**src/rtl/fifo_wrapper.sv**
```systemverilog
// rtl/fifo_wrapper.sv - single-clock FIFO with full/empty/count and overflow/underflow pulses
module fifo_wrapper #(
    parameter int DATA_WIDTH = 8,
    parameter int DEPTH      = 16,
    parameter int ADDR_WIDTH = $clog2(DEPTH)
) (
    input  logic                  clk,
    input  logic                  rst,
    input  logic                  push,
    input  logic [DATA_WIDTH-1:0] data_in,
    input  logic                  pop,
    output logic [DATA_WIDTH-1:0] data_out,
    output logic                  full,
    output logic                  empty,
    output logic [ADDR_WIDTH:0]   count,
    output logic                  overflow,
    output logic                  underflow
);

    logic [DATA_WIDTH-1:0] mem [0:DEPTH-1];
    logic [ADDR_WIDTH:0]   wr_ptr;
    logic [ADDR_WIDTH:0]   rd_ptr;
    logic                  pop_ok;
    logic                  push_ok;

    // The extra MSB on each pointer distinguishes full from empty when the indices match.
    assign empty   = (wr_ptr == rd_ptr);
    assign full    = (wr_ptr[ADDR_WIDTH-1:0] == rd_ptr[ADDR_WIDTH-1:0]) &&
                     (wr_ptr[ADDR_WIDTH] != rd_ptr[ADDR_WIDTH]);
    assign count   = wr_ptr - rd_ptr;

    assign pop_ok  = pop && !empty;
    assign push_ok = push && (!full || pop_ok);

    always_ff @(posedge clk) begin
        if (push_ok) begin
            mem[wr_ptr[ADDR_WIDTH-1:0]] <= data_in;
        end
    end

    always_ff @(posedge clk or negedge rst) begin
        if (!rst) begin
            wr_ptr    <= '0;
            rd_ptr    <= '0;
            data_out  <= '0;
            overflow  <= 1'b0;
            underflow <= 1'b0;
        end else begin
            if (push_ok) begin
                wr_ptr <= wr_ptr + 1'b1;
            end
            if (pop_ok) begin
                rd_ptr   <= rd_ptr + 1'b1;
                data_out <= mem[rd_ptr[ADDR_WIDTH-1:0]];
            end
            overflow  <= push && full && !pop_ok;
            underflow <= pop && empty;
        end
    end

endmodule

```
**config.mk**
```make
export PLATFORM = ihp-sg13g2
export DESIGN_NAME = fifo_wrapper
export DESIGN_NICKNAME = d
export VERILOG_FILES = /design/src/rtl/fifo_wrapper.sv
export SDC_FILE = /design/constraint.sdc
export NUM_CORES = 1
export LEC_CHECK = 0
export BUFFER_PORTS_ARGS = -buffer_cell sg13g2_buf_2
export CAP_MARGIN = 30
export CORE_MARGIN = 20
export CORE_UTILIZATION = 45
export DETAILED_ROUTE_END_ITERATION = 10
export PLACE_DENSITY_LB_ADDON = 0.05
export SLEW_MARGIN = 20
export SYNTH_ARGS = -nofsm -noshare
export SYNTH_HDL_FRONTEND = slang
export SYNTH_SLANG_ARGS = --single-unit
```
**constraint.sdc**
```tcl
create_clock -name clk -period 1.5 [get_ports clk]
set_clock_uncertainty 0.1 [all_clocks]
set_input_delay 0.075 -clock clk [delete_from_list [all_inputs] [get_ports clk]]
set_output_delay 0.075 -clock clk [all_outputs]
set_load 0.005 [all_outputs]
```
==> results.md <==
- The number of warning messages in the yosys log is 1.
- The kind of start point of the critical path is a flip-flop.
- For this run, the total global-route usage over all layers was measured as 7.21%.
- The initial core utilization is between 40% and 50%.
- The smallest clock period supported by the final layout is computed as roughly 1600 ps.
- The first-pass GRT wire length is around 36000 um.
- The worst setup path is of the reg2out kind.
- The final cell utilization of the core is 59.3%.
- The count of max-cap constraint violations is 0.
- The layout overhead on the synthesized area is 28.1%.
- Summing the sequential cell areas from Yosys gives 55.5% of the chip area.
- The number of buffers on the longest clock path is 3.
- Pin placement for this block handled 29 I/O pins.
- The number of antenna diodes in the final layout is 0.
- The sum of negative setup slack is -88.0 ps.
- IR analysis of the VDD net gives a maximum drop of ~12 mV.
- The chip height is approximately 210 um.
- The detailed router finished its first iteration with between 150 and 200 violations.
- The post-detailed-route DRC marker count is 0.
- STA classifies the critical path endpoint as an output port.
- The min-delay analysis places its worst path in the category in2reg.
- The fraction of the cycle the final worst path needs is 106%.
- The count of cells along the worst hold path is 3.
- The worst min-delay path endpoint is underflow$_DFF_PN0_.
- Entering global routing, the biggest net connects 17 pins.
- The reg-to-reg critical path startpoint is rd_ptr[0]$_DFFE_PN0P_.
- The routed design has around 24000 um of wire.
- The finished cells cover 0.0167 mm2.
- In the synthesized netlist the dominant register cell turns out to be sg13g2_dfrbpq_1.
- In this run the static leakage power is approximately 860 nW.
- Counting flops and latches in the post-synthesis netlist gives ~150.
- The number of I/O port buffers is 28.
- Hold timing on the final database bottoms out at a slack of 172 ps.
- Routability-driven placement finished with a final weighted congestion of ~0.49.
- The number of tap cells added at floorplan is 0.
- The CTS buffer count is between 40 and 50.
- The routed layout has 4503 vias.
- STA puts the critical path data required time at 1320 ps.
- The final count of negative-setup-slack endpoints is 1.
- After layout, the worst setup slack is -88.0 ps.
- Counting stages on the worst path, the most repeated cell is sg13g2_a221oi_1.
- The number of antenna violations at the first check in global routing came to 0.
- The distinct cell type count after synthesis is 32.
- After synthesis the cells add up to ~0.013 mm2.
- The maximum level of the CTS H-tree is 5.
- The flow ran to the end, but the final reports show violations.
- The filler cells instantiated in the layout total roughly 1400.
- The number of max-fanout violations in the final report is 1.
- In this run the power density over the cells is 1120 mW/mm2.
- The post-synthesis cell count is approximately 500.
- TritonCTS built the clock tree.
- The number of nets in the finished design is roughly 800.
- The measured slew at the worst slew-check pin is 340 ps.
- The kind of cell with the highest combined delay along the critical path is buffers and inverters.
- Yosys attributes the largest share of cell area to sg13g2_dfrbpq_1 (55%), sg13g2_mux2_1 (18%), sg13g2_mux4_1 (9.3%), sg13g2_buf_8 (4.2%), sg13g2_xnor2_1 (1.4%).
- After detailed placement, the total cell area comes to 0.0141 mm2.
- The count of endpoints failing hold in the final timing report is 0.
- Dividing the detail-routed via count by the number of cells gives between 5 and 6.
- Data on the critical path arrives at its endpoint at about 1400 ps.
- The number of clock sinks is roughly 150.
- The number of cells on the worst reg-to-reg path is 9.
- The overall die width is roughly 210 um.
- The biggest fanout along the worst timing path is 3.
- The post-synthesis average cell area is approximately 26 um2.
- After clock tree synthesis, the clock-pin slew on the worst setup and hold paths is 30 ps.
- Setup repair after global routing could not meet its margin everywhere.
- The placed wire-length estimate is between 15000 and 20000 um.
- On the critical path, the stage with the largest delay is an instance of sg13g2_dfrbpq_2.
- The worst hold path begins at pop.
- The worst reg-to-reg setup slack is around 40 ps.
- The number of buffers and inverters on the critical path is 4.
- The die covers 0.0443 mm2.
- Traced cell by cell, the critical path runs through buf_8, buf_16, nor2b_2, buf_1, a221oi_1, nor2_1, a221oi_1, xnor2_1, buf_2.
- In this run the critical register-to-register path is captured at mem[14][6]$_DFFE_PP_.
- The first TritonRoute pass finished after 4 iterations.
- The number of slew-limit violations in the final report is 0.
- The layout cell share with drive strength beyond 1 is a little over a fifth.
- The row count is 44.
- The via count of the first global-routing pass is between 5000 and 6000.
- The total overflow left after global routing is 0.
- The core footprint is roughly 0.028 mm2.
- Static timing analysis puts the maximum clock frequency at roughly 0.63 GHz.
- Once detail routing completed, the nets flagged for antenna violations numbered 0.
- The checks that failed: fanout limit, setup timing.
- The delay of the slowest critical-path stage is 190 ps.
- The clock reaches the later pin of the worst-skew pair after 370 ps.
- The cell sitting at the root of the clock tree is a sg13g2_buf_8.
- The share of the synthesized area in the top cell type is 55.5%.
- In this run the tightest slew margin relative to its limit is 86.4%.
- The cell taking the most area after synthesis is sg13g2_dfrbpq_1.
- After detailed routing, the average wire length per cell comes to just over 30 um.
-- report_power, final --
part	internal [W]	total [W]	switching, W
Clock	0.00318	0.00456	0.00138
Sequential	0.00796	0.00861	0.000651
Combinational	0.00339	0.00555	0.00216
-- worst min-delay path: stages --
cell and delay [ps]:
sg13g2_dlygate4sd3_1 360, sg13g2_buf_2 100, sg13g2_and2_1 70
-- cell usage in the layout (no fill, tap or decap), types with 2 or more instances in the layout --
master and count:
sg13g2_a21oi_2 2, sg13g2_nor2b_2 2, sg13g2_nor4_2 2, sg13g2_dfrbpq_1 145, sg13g2_a221oi_1 2, sg13g2_a21oi_1 8
sg13g2_o21ai_1 2, sg13g2_nand3_1 11, sg13g2_buf_2 50, sg13g2_tiehi 128, sg13g2_buf_1 57, sg13g2_a22oi_1 16
sg13g2_buf_16 19, sg13g2_inv_1 17, sg13g2_xor2_1 7, sg13g2_nor2b_1 4, sg13g2_nor2_1 17, sg13g2_nor2_2 11
sg13g2_buf_8 61, sg13g2_buf_4 9, sg13g2_xnor2_1 13, sg13g2_a21o_1 8, sg13g2_dfrbpq_2 3, sg13g2_nand2b_1 5
sg13g2_nand2_2 2, sg13g2_mux4_1 32, sg13g2_and2_1 3, sg13g2_dlygate4sd3_1 11, sg13g2_mux2_1 128, sg13g2_nor3_2 7
sg13g2_inv_2 2
-- worst max-delay path by stage --
stage / startpoint / endpoint / slack, ps / cells after the start
floorplan: rd_ptr[1]$_DFFE_PN0P_ / mem[11][0]$_DFFE_PP_ / 150 / 9
global placement: rd_ptr[0]$_DFFE_PN0P_ / data_out[6]$_DFFE_PN0P_ / -130 / 7
detailed placement: wr_ptr[2]$_DFFE_PN0P_ / mem[12][3]$_DFFE_PP_ / -140 / 6
CTS: rd_ptr[0]$_DFFE_PN0P_ / count[4] / -120 / 9
global route: wr_ptr[2]$_DFFE_PN0P_ / count[4] / -190 / 9
finish: rd_ptr[0]$_DFFE_PN0P_ / count[4] / -90 / 9
-- what timing repair did --
item,CTS,global route
setup endpoints to repair,113,101
hold buffers,12,0
setup buffers,18,21
resized for setup,35,48
cloned,0,0
endpoints found under the hold margin,97,0
pin swaps,14,14
-- sequential cells by signal (all words and copies together), names as in the netlist --
register,cells
mem,128
data_out,8
rd_ptr,5
wr_ptr,5
overflow,1
underflow,1
-- cells by family after synthesis --
family	share of synthesized area [%]
buf+inv	6.79
simple gates	5.22
compound gates	3.16
flops	55.5
xor+xnor	2.22
other cells	0.0555
mux	27.1
-- synth_stat cells, types with 3 or more instances --
library cell,instances
sg13g2_xor2_1,7
sg13g2_mux4_1,32
sg13g2_nor2_2,9
sg13g2_a21o_1,8
sg13g2_buf_2,5
sg13g2_nand3_1,11
sg13g2_dfrbpq_1,148
sg13g2_a22oi_1,16
sg13g2_xnor2_1,13
sg13g2_inv_1,5
sg13g2_a21oi_1,10
sg13g2_buf_1,21
sg13g2_nor2_1,19
sg13g2_nor2b_1,6
sg13g2_nand2b_1,5
sg13g2_mux2_1,128
sg13g2_and2_1,3
sg13g2_buf_8,23
sg13g2_nor3_2,6
-- area by class of cell --
type	instances	area (um2)	share of cell area, %
repair buffers	159	1990	11.9
clock inverters	12	65.3	0.390
inverters	7	41.7	0.249
tie cells	128	929	5.55
clock buffers	49	1500	8.98
flip-flops and latches	148	7260	43.3
multi-input cells	287	4960	29.6
-- metal layers --
layer	vias to the layer above	track usage (%)	routed length, um
Metal1	2394	-	-
Metal3	61	12.3	11200
Metal2	2048	16.9	12100
Metal4	0	0.0895	454
Metal5	-	0	0
-- per-stage QoR --
| step | instances | power, W | setup slack [ps] |
|---|---|---|---|
| final | 790 | 0.0187 | -88.0 |
| after global routing | 790 | 0.0195 | -186 |
| after CTS | 770 | 0.0184 | -123 |
| after detailed placement | 679 | 0.0134 | -142 |
| after global placement | 679 | 0.0134 | -127 |
| after floorplan | 622 | 0.0123 | 149 |
(Power assumes the default switching activity.)
